[src/rtl/cond_pkg.sv]
`default_nettype none
// ============================================================================
// Module   : cond_pkg
// Brief    : Shared types and constants for the ARMv4 execute-stage condition
//            unit: condition-field encoding and NZCV flag bit positions.
// Revision : 1.0 - initial release
// ============================================================================
package cond_pkg;

    // Width of the architectural NZCV flag register
    localparam int FLAGS_W = 4;

    // Bit positions of each flag inside the NZCV register
    localparam int FLAG_N  = 3;
    localparam int FLAG_Z  = 2;
    localparam int FLAG_C  = 1;
    localparam int FLAG_V  = 0;

    // ARM condition field encodings (instruction bits [31:28])
    typedef enum logic [3:0] {
        EQ = 4'b0000,
        NE = 4'b0001,
        CS = 4'b0010,
        CC = 4'b0011,
        MI = 4'b0100,
        PL = 4'b0101,
        VS = 4'b0110,
        VC = 4'b0111,
        HI = 4'b1000,
        LS = 4'b1001,
        GE = 4'b1010,
        LT = 4'b1011,
        GT = 4'b1100,
        LE = 4'b1101,
        AL = 4'b1110,
        NV = 4'b1111
    } condCode_t;

endpackage
`default_nettype wire

[src/rtl/cond_check.sv]
`default_nettype none
// ============================================================================
// Module   : cond_check
// Brief    : Purely combinational ARM condition evaluator. Compares a 4-bit
//            condition field against an NZCV flag vector and reports whether
//            the condition is met. Kept standalone so other front-end logic
//            (e.g. a branch predictor) can reuse it.
// Revision : 1.0 - initial release
// ============================================================================
module cond_check
    import cond_pkg::*;
(
    input  logic [3:0]         cond,
    input  logic [FLAGS_W-1:0] flags,
    output logic               condMet
);

    logic w_n;
    logic w_z;
    logic w_c;
    logic w_v;

    assign w_n = flags[FLAG_N];
    assign w_z = flags[FLAG_Z];
    assign w_c = flags[FLAG_C];
    assign w_v = flags[FLAG_V];

    // Decode the condition field against the supplied flags
    always_comb begin
        condMet = 1'b0;
        case (condCode_t'(cond))
            EQ:      condMet = w_z;
            NE:      condMet = ~w_z;
            CS:      condMet = w_c;
            CC:      condMet = ~w_c;
            MI:      condMet = w_n;
            PL:      condMet = ~w_n;
            VS:      condMet = w_v;
            VC:      condMet = ~w_v;
            HI:      condMet = w_c & ~w_z;
            LS:      condMet = ~w_c | w_z;
            GE:      condMet = (w_n == w_v);
            LT:      condMet = (w_n != w_v);
            GT:      condMet = ~w_z & (w_n == w_v);
            LE:      condMet = w_z | (w_n != w_v);
            AL:      condMet = 1'b1;
            NV:      condMet = 1'b0;
            default: condMet = 1'b0;
        endcase
    end

endmodule
`default_nettype wire

[src/rtl/cond_unit.sv]
`default_nettype none
// ============================================================================
// Module   : cond_unit
// Brief    : Execute-stage condition unit for the ARMv4 core. Holds the NZCV
//            flag register, evaluates the instruction condition against the
//            current (pre-update) flags, gates the write-back / memory / PC
//            write controls and forms the execute/write-back pipeline register
//            with stall and flush.
//            Optional macro COND_UNIT_STATS_EN adds saturating 16-bit
//            executed/skipped instruction counters (execCount, skipCount).
// Revision : 1.0 - initial release
// ============================================================================
module cond_unit
    import cond_pkg::*;
#(
    parameter int                 N           = 32,
    parameter logic [FLAGS_W-1:0] RESET_FLAGS = 4'b0000
) (
    input  logic               clk,
    input  logic               reset,
    input  logic               inValid,
    input  logic               stall,
    input  logic               flush,
    input  logic [3:0]         cond,
    input  logic [FLAGS_W-1:0] aluFlags,
    input  logic [N-1:0]       aluResult,
    input  logic [1:0]         flagWrite,
    input  logic               pcSrc,
    input  logic               regWrite,
    input  logic               memWrite,
    output logic               outValid,
    output logic               condEx,
    output logic               pcSrcOut,
    output logic               regWriteOut,
    output logic               memWriteOut,
    output logic [N-1:0]       resultOut,
    output logic [FLAGS_W-1:0] flags
`ifdef COND_UNIT_STATS_EN
    ,
    output logic [15:0]        execCount,
    output logic [15:0]        skipCount
`endif
);

    logic               w_condMet;
    logic               w_pass;
    logic [FLAGS_W-1:0] w_nextFlags;

    logic               r_outValid;
    logic               r_condEx;
    logic               r_pcSrcOut;
    logic               r_regWriteOut;
    logic               r_memWriteOut;
    logic [N-1:0]       r_resultOut;
    logic [FLAGS_W-1:0] r_flags;

    // Condition is always judged on the architectural flags, never aluFlags,
    // so a flag-setting instruction only affects its successors.
    cond_check u_cond_check (
        .cond    (cond),
        .flags   (r_flags),
        .condMet (w_condMet)
    );

    assign w_pass = inValid & w_condMet;

    // Merge the ALU flags into NZCV under the per-group write enables
    always_comb begin
        w_nextFlags = r_flags;
        if (w_pass && flagWrite[1]) begin
            w_nextFlags[FLAG_N] = aluFlags[FLAG_N];
            w_nextFlags[FLAG_Z] = aluFlags[FLAG_Z];
        end
        if (w_pass && flagWrite[0]) begin
            w_nextFlags[FLAG_C] = aluFlags[FLAG_C];
            w_nextFlags[FLAG_V] = aluFlags[FLAG_V];
        end
    end

    // Pipeline register and flag register: reset > flush > stall > advance
    always_ff @(posedge clk) begin
        if (reset) begin
            r_outValid    <= 1'b0;
            r_condEx      <= 1'b0;
            r_pcSrcOut    <= 1'b0;
            r_regWriteOut <= 1'b0;
            r_memWriteOut <= 1'b0;
            r_resultOut   <= '0;
            r_flags       <= RESET_FLAGS;
        end else if (flush) begin
            // Flags hold: the killed instruction must not leave side effects
            r_outValid    <= 1'b0;
            r_condEx      <= 1'b0;
            r_pcSrcOut    <= 1'b0;
            r_regWriteOut <= 1'b0;
            r_memWriteOut <= 1'b0;
            r_resultOut   <= '0;
        end else if (!stall) begin
            // A failed condition retires as a valid bubble with no effects
            r_outValid    <= inValid;
            r_condEx      <= w_pass;
            r_pcSrcOut    <= pcSrc & w_pass;
            r_regWriteOut <= regWrite & w_pass;
            r_memWriteOut <= memWrite & w_pass;
            r_resultOut   <= aluResult;
            r_flags       <= w_nextFlags;
        end
    end

    assign outValid    = r_outValid;
    assign condEx      = r_condEx;
    assign pcSrcOut    = r_pcSrcOut;
    assign regWriteOut = r_regWriteOut;
    assign memWriteOut = r_memWriteOut;
    assign resultOut   = r_resultOut;
    assign flags       = r_flags;

`ifdef COND_UNIT_STATS_EN
    logic [15:0] r_execCount;
    logic [15:0] r_skipCount;

    // Saturating counts of executed vs condition-skipped instructions
    always_ff @(posedge clk) begin
        if (reset) begin
            r_execCount <= '0;
            r_skipCount <= '0;
        end else if (!flush && !stall && inValid) begin
            if (w_pass) begin
                if (r_execCount != 16'hFFFF) begin
                    r_execCount <= r_execCount + 16'd1;
                end
            end else begin
                if (r_skipCount != 16'hFFFF) begin
                    r_skipCount <= r_skipCount + 16'd1;
                end
            end
        end
    end

    assign execCount = r_execCount;
    assign skipCount = r_skipCount;
`endif

endmodule
`default_nettype wire

[config.mk]
export PLATFORM = asap7
export DESIGN_NAME = cond_unit
export DESIGN_NICKNAME = d
export VERILOG_FILES = /design/src/rtl/cond_pkg.sv /design/src/rtl/cond_check.sv /design/src/rtl/cond_unit.sv
export SDC_FILE = /design/constraint.sdc
export NUM_CORES = 1
export LEC_CHECK = 0
export BUFFER_PORTS_ARGS = -buffer_cell BUFx2_ASAP7_75t_R
export CAP_MARGIN = 20
export CORE_MARGIN = 1.5
export CORE_UTILIZATION = 44
export CORNER = TC
export DETAILED_ROUTE_END_ITERATION = 6
export PLACE_DENSITY = 0.77
export SYNTH_ARGS = -nofsm -noshare
export SYNTH_HDL_FRONTEND = slang
export SYNTH_HIERARCHICAL = 1
export SYNTH_MINIMUM_KEEP_SIZE = 0
export SYNTH_SLANG_ARGS = --single-unit
[constraint.sdc]
# times in ps, capacitances in fF
create_clock -name clk -period 280 [get_ports clk]
set_input_delay 56 -clock clk [delete_from_list [all_inputs] [get_ports clk]]
set_output_delay 56 -clock clk [all_outputs]
set_load 5 [all_outputs]
# ---- Word-level counts from Yosys, hierarchy flattened
# Index checks and enable logic that the tools add are counted.
dict set report classes {
  eq_ne 17
  muxes 1
  bitwise_logic 14
  n_reduce_logical 6
}
# op count
set ops {}
lappend ops {{== test 4 bit (second input constant)} 8}
lappend ops {{== test 4 x 3 -> 1 bit (second input constant)} 4}
lappend ops {{one-hot mux 1 bit (16 select lines)} 1}
lappend ops {{== test 4 x 2 -> 1 bit (second input constant)} 2}
lappend ops {{AND 1 bit} 6}
lappend ops {{NOT 1 bit} 6}
lappend ops {{AND reduction 3 bit} 2}
lappend ops {{== test 4 x 1 -> 1 bit (second input constant)} 1}
lappend ops {{logical NOT 4 bit} 1}
lappend ops {{logical AND 1 bit} 2}
lappend ops {{OR 1 bit} 2}
lappend ops {{OR reduction 2 bit} 1}
lappend ops {{== test 1 bit} 1}
lappend ops {{inequality test 1 bit} 1}
dict set report totals {
  register_bits 41
  in_bits 50
  wordCells 46
}

# ---- Longest topological paths before layout
# Gate-level depths: netlist of run 1.
dict set report logic_depth {
  ltp_word 6
  mapped_depth 9
}

# ---- Modules after synthesis
# The synthesis of run 1 kept the hierarchy.
# module instances cells_per_inst area_per_inst_um2 seq_area_each_um2
set modules_own_cells {}
lappend modules_own_cells {cond_unit 1 189 24.247 11.956}
lappend modules_own_cells {cond_check 1 35 3.601 0.000}

# ---- Worst setup path after synthesis of run 1
# Ideal clock, no wire load.
dict set report synth_path {
  kind {reg2reg}
  startpoint {register r_flags[3] (netlist: flags[3])}
  endpoint {register r_flags[0] (netlist: flags[0])}
  setup_ps 6.8
  arrival_time_ps 336.9
  required_time_ps 273.2
  slack_ps -63.6
  path_stages_with_launch 10
  path_buffers 0
  synth_period_minus_slack_ps 343.6
  cell_sequence {DFFHQNx1 > INVx1 > XNOR2x2 > AND3x1 > OAI21x1 > AND4x1 > OA31x2 > NAND2x2 > OR5x1 > OA211x2}
}
dict set report synth_between {
  elab_chain_cells 6
  word_cells_on_any_way 9
  classes_between {eq/ne: 2; mux: 1; bitwise: 4; reduce/logical: 2}
}
# element line_no
set synth_rtl {}
lappend synth_rtl {{start: declaration} cond_unit.sv:55} ;# logic [FLAGS_W-1:0] r_flags;
lappend synth_rtl {{start signal: assignment} cond_unit.sv:106} ;# r_flags <= w_nextFlags;
lappend synth_rtl {{inequality test 1 bit or == test 1 bit (tied branches)} -}
lappend synth_rtl {{OR 1 bit or AND 1 bit (tied branches)} {cond_check.sv:45, cond_check.sv:44}}
lappend synth_rtl {{one-hot mux 1 bit (16 select lines) (*)} cond_check.sv:31} ;# case (condCode_t'(cond))
lappend synth_rtl {{via w_condMet} cond_unit.sv:45} ;# logic w_condMet;
lappend synth_rtl {{AND 1 bit (*)} cond_unit.sv:65} ;# assign w_pass = inValid & w_condMet;
lappend synth_rtl {{logical AND 1 bit (*)} cond_unit.sv:74} ;# if (w_pass && flagWrite[0]) begin
lappend synth_rtl {{AND reduction 3 bit (no source line) (*)} -}
# The timed path passes the listed nets; every way through them passes the cells marked *.
# A chain may end at the register's enable or synchronous reset.

# ---- Worst setup path after layout of run 1
dict set report layout_path {
  startpoint {register r_flags[0] (netlist: flags[0])}
  endpoint {register r_flags[3] (netlist: flags[3])}
}
dict set report layout_between {
  elab_chain_cells 6
  word_cells_on_any_way 9
  classes_between {eq/ne: 2; mux: 1; bitwise: 4; reduce/logical: 2}
}
# element line_no
set layout_rtl {}
lappend layout_rtl {{inequality test 1 bit or == test 1 bit (tied branches)} -}
lappend layout_rtl {{OR 1 bit or AND 1 bit (tied branches)} {cond_check.sv:45, cond_check.sv:44}}
lappend layout_rtl {{one-hot mux 1 bit (16 select lines) (*)} cond_check.sv:31}
lappend layout_rtl {{via w_condMet} cond_unit.sv:45}
lappend layout_rtl {{AND 1 bit (*)} cond_unit.sv:65}
lappend layout_rtl {{logical AND 1 bit (*)} cond_unit.sv:70} ;# if (w_pass && flagWrite[1]) begin
lappend layout_rtl {{AND reduction 3 bit (no source line) (*)} -}
# Marked as above.

==> metrics, run 1 <==
status finished, violations left; failing checks negative setup slack; Rel. slew slack 0.678; clock root cell BUFx2; multi-input logic area 12.5 sq um; WL final 656 um; synthesized area 27.8 sq um; final net count 375; register area 12.0 sq um; Slew @ Worst Pin 103 ps; global-route wire length before repair 1.03 mm; fmax 3230 MHz; Async S/R FF share, synth 0; Tmin final 310 ps; share of cells above drive strength 1 0.644; maxcap violations 0; Mapped Avg Cell Area 0.124 sq um; skew final 3.58 ps; Filler Cell Count 337; Clk Latency, worst-skew pair 52 ps; Routed WL per cell 1.71 um; PortBufs 90; CTS Buf Count 5; Synth Instances 224; VDD IR max 0.00225 V; crit share post-route 1.11; post-DR vias/cell 5.99; Die ar. 120 sq um; # setup viols final 8; die extent in x 11.0 um; Synth Register Bits 41; synthesis-to-finish area growth 33.7%; Starting Density 0.448; worst hold slack 36.9 ps; vias 2,302; vias in the first global route 2,160; Worst setup SP type flip-flop; fin worst setup slack -30.0 ps; unrepaired setup endpoints after global routing true; Die H 11.0 um; number of DRC markers in iteration 0 67; CP max FO 5; Commonest cells post-synth INVx1 (52), DFFHQNx1 (41), OA211x2 (37); TritonCTS clock tree done; syn nets 274; flop-to-flop setup slack -30 ps; Max clock buf depth 2; IO Count 91; Cell Rows 29; number of warnings issued by yosys 33; Hold Violations, Final 0; # H-tree levels 2; antenna diode count 0; Worst Path Class, Setup flip-flop to flip-flop; core area 62.2 sq um; max-slew violation count 0; Final ANT Viol Nets 0; arrival time at the worst endpoint 365 ps; Worst Setup End Kind flip-flop; register area share after synthesis 0.429; gr usage total 0.0656; Post-synth top flop DFFHQNx1; area leader, netlist DFFHQNx1; share of the synthesized area in the top cell type 0.429; RD Place Congestion 0.510; largest net degree at the start of global routing 42; most common cell in the netlist INVx1; Worst-path clk slew 35 ps; DRC 0; Post-Place Worst Slack -43.5 ps; Pre-antenna DRT Iters 4; GRT overflow 0; LEAKAGE 35.0 nW; Power Dens Cells 9230 nW/um^2; DP HPWL 503 um; clock sinks 41; Worst Hold Class primary input to flip-flop; CP required 335 ps; Area contributors post-synth DFFHQNx1 (43%), OA211x2 (15%), OR2x2 (10%), INVx1 (8.2%), AND2x2 (2.5%); synth unique cells 26
==> through the flow <==
stage | std cells | area (sq um) | util | power, mW | setup TNS [ps]
floorplan | 224 | 27.9 | - | 0.240 | -154
global placement | 374 | 36.4 | 0.585 | 0.266 | -290
detailed placement | 374 | 36.4 | 0.585 | 0.267 | -309
CTS | 384 | 37.2 | 0.599 | 0.346 | -189
global route | 384 | 37.2 | 0.599 | 0.354 | -250
finish | 384 | 37.2 | 0.599 | 0.344 | -213
==> flip-flops by register name, indices dropped and copies added (netlist names) <==
signal / flops
outValid: 1
condEx: 1
resultOut: 32
memWriteOut: 1
regWriteOut: 1
flags: 4
pcSrcOut: 1
==> metal layers <==
metal	routed length (um)	up-vias	global-route usage
M3	277	152	0.113
M4	70	49	0.0337
M6	0	0	0
M7	0	-	0
M2	261	1160	0.143
M5	47	0	0.0345
M1	-	941	-
==> cell type report <==
class | count | share of cell area
inverters | 53 | 0.0650
well taps | 58 | 0.0454
repair buffers | 106 | 0.215
clock buffers | 7 | 0.0149
clock inverters | 1 | 0.00196
multi-input cells | 118 | 0.336
flip-flops and latches | 41 | 0.321
==> power by group <==
part / internal, mW / switching [mW]
registers: 0.180 / 0.00194
logic: 0.0382 / 0.0395
clock network: 0.0297 / 0.0548
total: 0.247 / 0.0962
==> logic make-up (layout without fill, tap and decap cells) <==
kind of cell	Yosys count	in the layout	synth area share
AOI/OAI and AO/OA	51	51	0.221
and+or+nand+nor	66	66	0.222
DFF	41	41	0.429
buffers and inverters	65	167	0.121
xor gates and xnor gates	1	1	0.00576
==> worst max-delay path, cell delays in order, from the launching register on <==
cell	delay [ps]
DFFHQNx1	63
INVx3	16
XNOR2x2	38
AND3x1	18
OAI21x1	15
AND4x1	33
OA31x2	36
NAND2x2	13
OR5x1	42
OA211x2	37
==> timing repair <==
action | CTS | global route
hold buffers | 0 | 0
gates resized for setup | 0 | 0
endpoints found under the setup margin | 8 | 8
pin swaps | 8 | 1
setup buffers | 2 | 0
==> worst paths after layout <==
check,start,endpoint,depth (start not counted)
setup / recovery,flags[0],flags[3],9
hold / removal,memWrite,memWriteOut,3
setup reg to reg,flags[0],flags[3],9
hold reg to reg,resultOut[8],resultOut[8],2
==> cells in the final DEF (no fill, tap or decap), types with 3 or more instances in the layout <==
cell type and n:
BUFx2 96, INVx1 48, DFFHQNx1 41, OA211x2 37, OR2x2 33, BUFx3 15, AND2x2 8, OA21x2 6
AND3x1 6, AND4x1 5, OR5x1 4, INVx2 3, INVx3 3, NOR2x1 3
Power figures use the tool's default switching activity.
==> inputs of run 2 (changes only) <==
- GPL_TIMING_DRIVEN: unset -> 0
- clock period: 280 -> 285 ps (I/O delays scaled with it)
==> run 2 against run 1 <==
Net effect: the run still ends with negative setup slack unresolved; die area unchanged; clock-buffer cell count stayed put; global-route usage rose by 0.17 points; sequential cell count stayed put; hold slack worse by 1.0 ps; routed wire length increased by 0.46%; power rose by 7.2%; maximum frequency increased by 0.33%; sequential power hardly changed; non-clock buffer count fell by 1; core utilization up 0.35 points; via count is 0.35% lower; largest power group unchanged; highest routed layer unchanged.
==> metrics, run 2 (synthesized netlist as in run 1, its figures left out) <==
status finished, violations left (unchanged); failing checks negative setup slack (unchanged); Psw 95.6 uW (was 96.2 uW); Starting Density 0.448 (unchanged); share of cells above drive strength 1 0.642 (was 0.644); Filler Cell Count 373 (was 337); CTS Buf Count 5 (unchanged); arrival time at the worst endpoint 364 ps (was 365 ps); Die H 11.0 um (unchanged); Hold Startpoint pcSrc (was memWrite); crit-path cells INVx3 -> XNOR2x2 -> AND3x1 -> OA221x2 -> AO211x2 -> OA31x2 -> NAND2x2 -> OR5x1 -> OA211x2 (was INVx3 -> XNOR2x2 -> AND3x1 -> OAI21x1 -> AND4x1 -> OA31x2 -> NAND2x2 -> OR5x1 -> OA211x2); RD Place Congestion 0.502 (was 0.510); Rel. slew slack 0.825 (was 0.678); Combinational Power Share 0.208 (was 0.226); TritonCTS clock tree done (unchanged); post-DR vias/cell 6.01 (was 5.99); Final ANT Viol Nets 0 (unchanged); Cell Rows 29 (unchanged); # setup viols final 8 (unchanged); total power 369 uW (was 344 uW); Clk Latency, worst-skew pair 53 ps (was 52 ps); antenna diode count 0 (unchanged); vias in the first global route 2,215 (was 2,160); critical path's top delay family compound AO/OA/AOI/OAI gates (was simple AND/OR/NAND/NOR gates); Crit-path slowest cell DFFHQNx1 (unchanged); worst hold stages 3 (unchanged); DP HPWL 525 um (was 503 um); Post-Place Worst Slack -48.7 ps (was -43.5 ps); WL M3 289 um (was 277 um); Routed WL per cell 1.73 um (was 1.71 um); r2r endpoint flags[0] (was flags[3]); unrepaired setup endpoints after global routing true (unchanged); final net count 374 (was 375); Worst setup SP type flip-flop (unchanged); most frequent cells in the layout BUFx2 (100), INVx1 (48), DFFHQNx1 (41) (was BUFx2 (96), INVx1 (48), DFFHQNx1 (41)); Crit Reg-Reg Startpoint flags[0] (unchanged); Slew @ Worst Pin 55.9 ps (was 103 ps); max-slew violation count 0 (unchanged); Clk network pwr share 0.308 (was 0.246); CP Buf/Inv Count 1 (unchanged); Worst-path clk slew 36 ps (was 35 ps); skew final 3.61 ps (was 3.58 ps); Worst Hold Class primary input to flip-flop (unchanged); top sig layer M5 (unchanged); WL final 659 um (was 656 um); hold endpoint pcSrcOut (was memWriteOut); PortBufs 89 (was 90); number of DRC markers in iteration 0 42 (was 67); Die ar. 120 sq um (unchanged); M4 routed WL 66 um (was 70 um); fmax 3240 MHz (was 3230 MHz); clock sinks 41 (unchanged); gr usage total 0.0673 (was 0.0656); global-route wire length before repair 1.05 mm (was 1.03 mm); Max clock buf depth 2 (unchanged); CP required 340 ps (was 335 ps); M2 Wirelength 255 um (was 261 um); Worst Path Class, Setup flip-flop to flip-flop (unchanged); fin worst setup slack -24.0 ps (was -30.0 ps); vias 2,294 (was 2,302); Hold Buf Count CTS 0 (unchanged); synthesis-to-finish area growth 34.4% (was 33.7%); core area 62.2 sq um (unchanged); maxcap violations 0 (unchanged); CP max FO 5 (unchanged); slowest cell delay on critical path 63 ps (about the same); max FFs per register 32 (unchanged); sw frac 0.259 (was 0.280); IO Count 91 (unchanged); LEAKAGE 35.2 nW (was 35.0 nW); GRT overflow 0 (unchanged); Pre-antenna DRT Iters 2 (was 4); clock root cell BUFx2 (unchanged); Tmin final 309 ps (was 310 ps); VDD IR max 0.00355 V (was 0.00225 V); Int Pwr 273 uW (was 247 uW); # H-tree levels 2 (unchanged); flop-to-flop setup slack -24 ps (was -30 ps); post-CTS resize count 0 (unchanged); Power Dens Cells 9840 nW/um^2 (was 9230 nW/um^2); crit share post-route 1.08 (was 1.11); commonest non-fill, non-tap cell in the layout BUFx2 (unchanged); part of the power in registers 0.484 (was 0.528); die extent in x 11.0 um (unchanged); Worst Setup End Kind flip-flop (unchanged); DRC 0 (unchanged); Hold Violations, Final 0 (unchanged); largest net degree at the start of global routing 13 (was 42); Register-to-Register Path Depth 9 (unchanged)
==> run 2: through the flow <==
stage               area (sq um)  cells  TNS [ps]  hold WS (ps)  utilization
detailed placement          36.1    371      -264          74.9        0.581
global route                37.4    382      -216          31.1        0.602
floorplan                   27.9    224      -118          81.1            -
global placement            36.1    371      -249          75.0        0.581
CTS                         37.4    382      -157          33.7        0.602
finish                      37.4    382      -160          35.9        0.602
==> run 2: worst max-delay path by stage <==
stage	from	endpoint	slack [ps]	depth (start not counted)
detailed placement	cond[3]	flags[2]	-49	9
global placement	cond[3]	flags[3]	-46	9
floorplan	flags[3]	flags[0]	-28	9
global route	flags[0]	flags[3]	-32	10
CTS	flags[0]	flags[2]	-24	9
finish	flags[0]	flags[0]	-24	9
==> run 2: power groups by stage <==
stage / registers, mW / clock network, mW / logic (mW)
floorplan: 0.186 / 0 / 0.0502
global route: 0.178 / 0.120 / 0.0803
CTS: 0.178 / 0.115 / 0.0771
finish: 0.178 / 0.114 / 0.0766
detailed placement: 0.186 / 0 / 0.0751
global placement: 0.186 / 0 / 0.0744
==> run 2: repair_timing <==
item / 4_1_cts / 5_1_grt
setup endpoints to repair: 7 / 8
pin swaps: 5 / 4
setup buffers: 4 / 0
cloned: 0 / 0
==> run 2: metal layers <==
| metal | GRT usage | vias up |
|---|---|---|
| M1 | - | 938 |
| M2 | 0.142 | 1155 |
| M3 | 0.123 | 152 |
| M4 | 0.0311 | 49 |
| M5 | 0.0352 | 0 |
| M6 | 0 | 0 |
| M7 | 0 | - |
==> run 2: area by class of cell <==
cell class,instances,area [sq um],area share
clock buffers,7,0.919,0.0245
flip-flops and latches,41,12.0,0.319
repair buffers,93,6.90,0.184
multi-input cells,118,12.5,0.334
well taps,58,1.69,0.0452
plain buffers,12,1.05,0.0280
inverters,53,2.42,0.0646
==> run 2: worst reg2reg max path, stage by stage (launching register included) <==
cell      delay (ps)
DFFHQNx1          63
INVx3             14
XNOR2x2           32
AND3x1            27
OA221x2           23
AO211x2           24
OA31x2            34
NAND2x2           14
OR5x1             41
OA211x2           38
==> inputs of run 3 (changes only) <==
- CORE_UTILIZATION: 44 -> 52
- PLACE_DENSITY: 0.77 -> 0.85
- SLEW_MARGIN: unset -> 20
- clock period: 285 -> 400 ps (I/O delays scaled with it)
==> run 3 against run 2 <==
Net effect: the run now ends clean; hold slack improved by 25 ps; final area fell by 2.8%; clock power fell by 51%; setup slack improved by 83 ps; critical path depth did not move; power fell by 36%; critical path type unchanged.
==> metrics, run 3 (synthesized netlist as in run 1, its figures left out) <==
CTS Buf Count 5 (unchanged); fmax 2940 MHz (was 3240 MHz); # H-tree levels 2 (unchanged); Power Dens Cells 6490 nW/um^2 (was 9840 nW/um^2); final net count 370 (was 374); GRT overflow 0 (unchanged); worst hold slack 61.4 ps (was 35.9 ps); Final ANT Viol Nets 0 (unchanged); VDD IR max 0.00165 V (was 0.00355 V); total power 236 uW (was 369 uW); register area 12.0 sq um (unchanged); Die H 10.3 um (was 11.0 um); clock root cell BUFx2 (unchanged); vias 2,316 (was 2,294); Pre-antenna DRT Iters 3 (was 2); gr usage total 0.0747 (was 0.0673); largest net degree at the start of global routing 12 (was 13); IO Count 91 (unchanged); antenna diode count 0 (unchanged); number of DRC markers in iteration 0 41 (was 42); PortBufs 89 (unchanged); Clk Latency, worst-skew pair 52 ps (was 53 ps); max FFs per register 32 (unchanged); Worst-path clk slew 34 ps (was 36 ps); Worst setup SP type flip-flop (unchanged); design area 36.4 sq um (was 37.4 sq um); vias in the first global route 2,264 (was 2,215); TritonCTS clock tree done (unchanged); CP required 451 ps (was 340 ps); Worst Path Class, Setup flip-flop to flip-flop (unchanged); core area 51.2 sq um (was 62.2 sq um); commonest non-fill, non-tap cell in the layout BUFx2 (unchanged); share of cells above drive strength 1 0.625 (was 0.642); DRC 0 (unchanged); setup TNS 0 ps (was -160 ps); crit share post-route 0.851 (was 1.08); Slew @ Worst Pin 58.3 ps (was 55.9 ps); Max clock buf depth 2 (unchanged); LEAKAGE 33.5 nW (was 35.2 nW); Starting Density 0.544 (was 0.448); Die ar. 106 sq um (was 120 sq um); unrepaired setup endpoints after global routing false (was true); skew final 4.43 ps (was 3.61 ps); multi-input logic area 12.5 sq um (unchanged); die extent in x 10.3 um (was 11.0 um); Tmin final 341 ps (was 309 ps); DP Area 35.9 sq um (was 36.1 sq um); Worst Hold Class primary input to flip-flop (unchanged); Hold Buf Count CTS 0 (unchanged); global-route wire length before repair 1.04 mm (was 1.05 mm); maxcap violations 0 (unchanged); Layout Utilization 0.711 (was 0.602); max-slew violation count 0 (unchanged); most frequent cells in the layout BUFx2 (101), INVx1 (52), DFFHQNx1 (41) (was BUFx2 (100), INVx1 (48), DFFHQNx1 (41)); synthesis-to-finish area growth 30.7% (was 34.4%); Setup Fix Bufs, Post-CTS 0 (was 4); status finished, final reports clean (was finished, violations left); post-DR vias/cell 6.23 (was 6.01); Rel. slew slack 0.818 (was 0.825); # setup viols final 0 (was 8); WL final 649 um (was 659 um); Hold Violations, Final 0 (unchanged); Cell Rows 26 (was 29); RD Place Congestion 0.553 (was 0.502); Worst Setup End Kind flip-flop (unchanged); arrival time at the worst endpoint 392 ps (was 364 ps); clock sinks 41 (unchanged); DP HPWL 531 um (was 525 um); Routed WL per cell 1.74 um (was 1.73 um); CP max FO 7 (was 5); Filler Cell Count 308 (was 373); post-CTS resize count 0 (unchanged)
-- run 3: changes by cell type in the layout (fill, tap and decap cells not counted), sizes merged --
cell | previous run | this run
BUF | 112 | 108
-- run 3: critical path, cell delays in order (launching register included) --
cell and delay [ps]:
DFFHQNx1 53, INVx1 29, XNOR2x2 45, AND3x1 20, OAI21x1 17, AND4x1 34
OA31x2 41, NAND2x2 15, OR5x1 47, OA211x2 36
-- run 3: final cells by class --
type,instances,share of cell area
inverter,53,0.0641
sequential,41,0.328
clock buffer,7,0.0152
buffer,12,0.0288
multi-input combinational,118,0.344
timing repair buffer,89,0.178
tap,52,0.0416
-- run 3: final timing paths --
check	slack, ps	depth (start not counted)	end	from
worst max-delay path	59	9	flags[2]	flags[3]
worst min-delay path	61	3	memWriteOut	memWrite
worst max register to register	59	9	flags[2]	flags[3]
worst min register to register	75	2	resultOut[13]	resultOut[13]
-- run 3: power by group --
part           internal [mW]  switching, mW
logic                 0.0257         0.0276
clock network         0.0198         0.0361
registers              0.126        0.00127
-- run 3: routing by layer --
layer,routed length [um],vias to the layer above,track usage
M1,-,930,-
M2,249,1164,0.155
M3,281,166,0.134
M4,63,56,0.0365
M5,54,0,0.0415
M6,0,0,0
M7,0,-,0
-- run 3: through the flow --
| step | instances | worst slack, ps |
|---|---|---|
| 2_1_floorplan | 224 | 56.4 |
| 5_1_grt | 372 | 47.0 |
| 3_5_place_dp | 365 | 37.5 |
| 6_report | 372 | 59.4 |
| 4_1_cts | 372 | 59.9 |
| 3_3_place_gp | 365 | 41.2 |
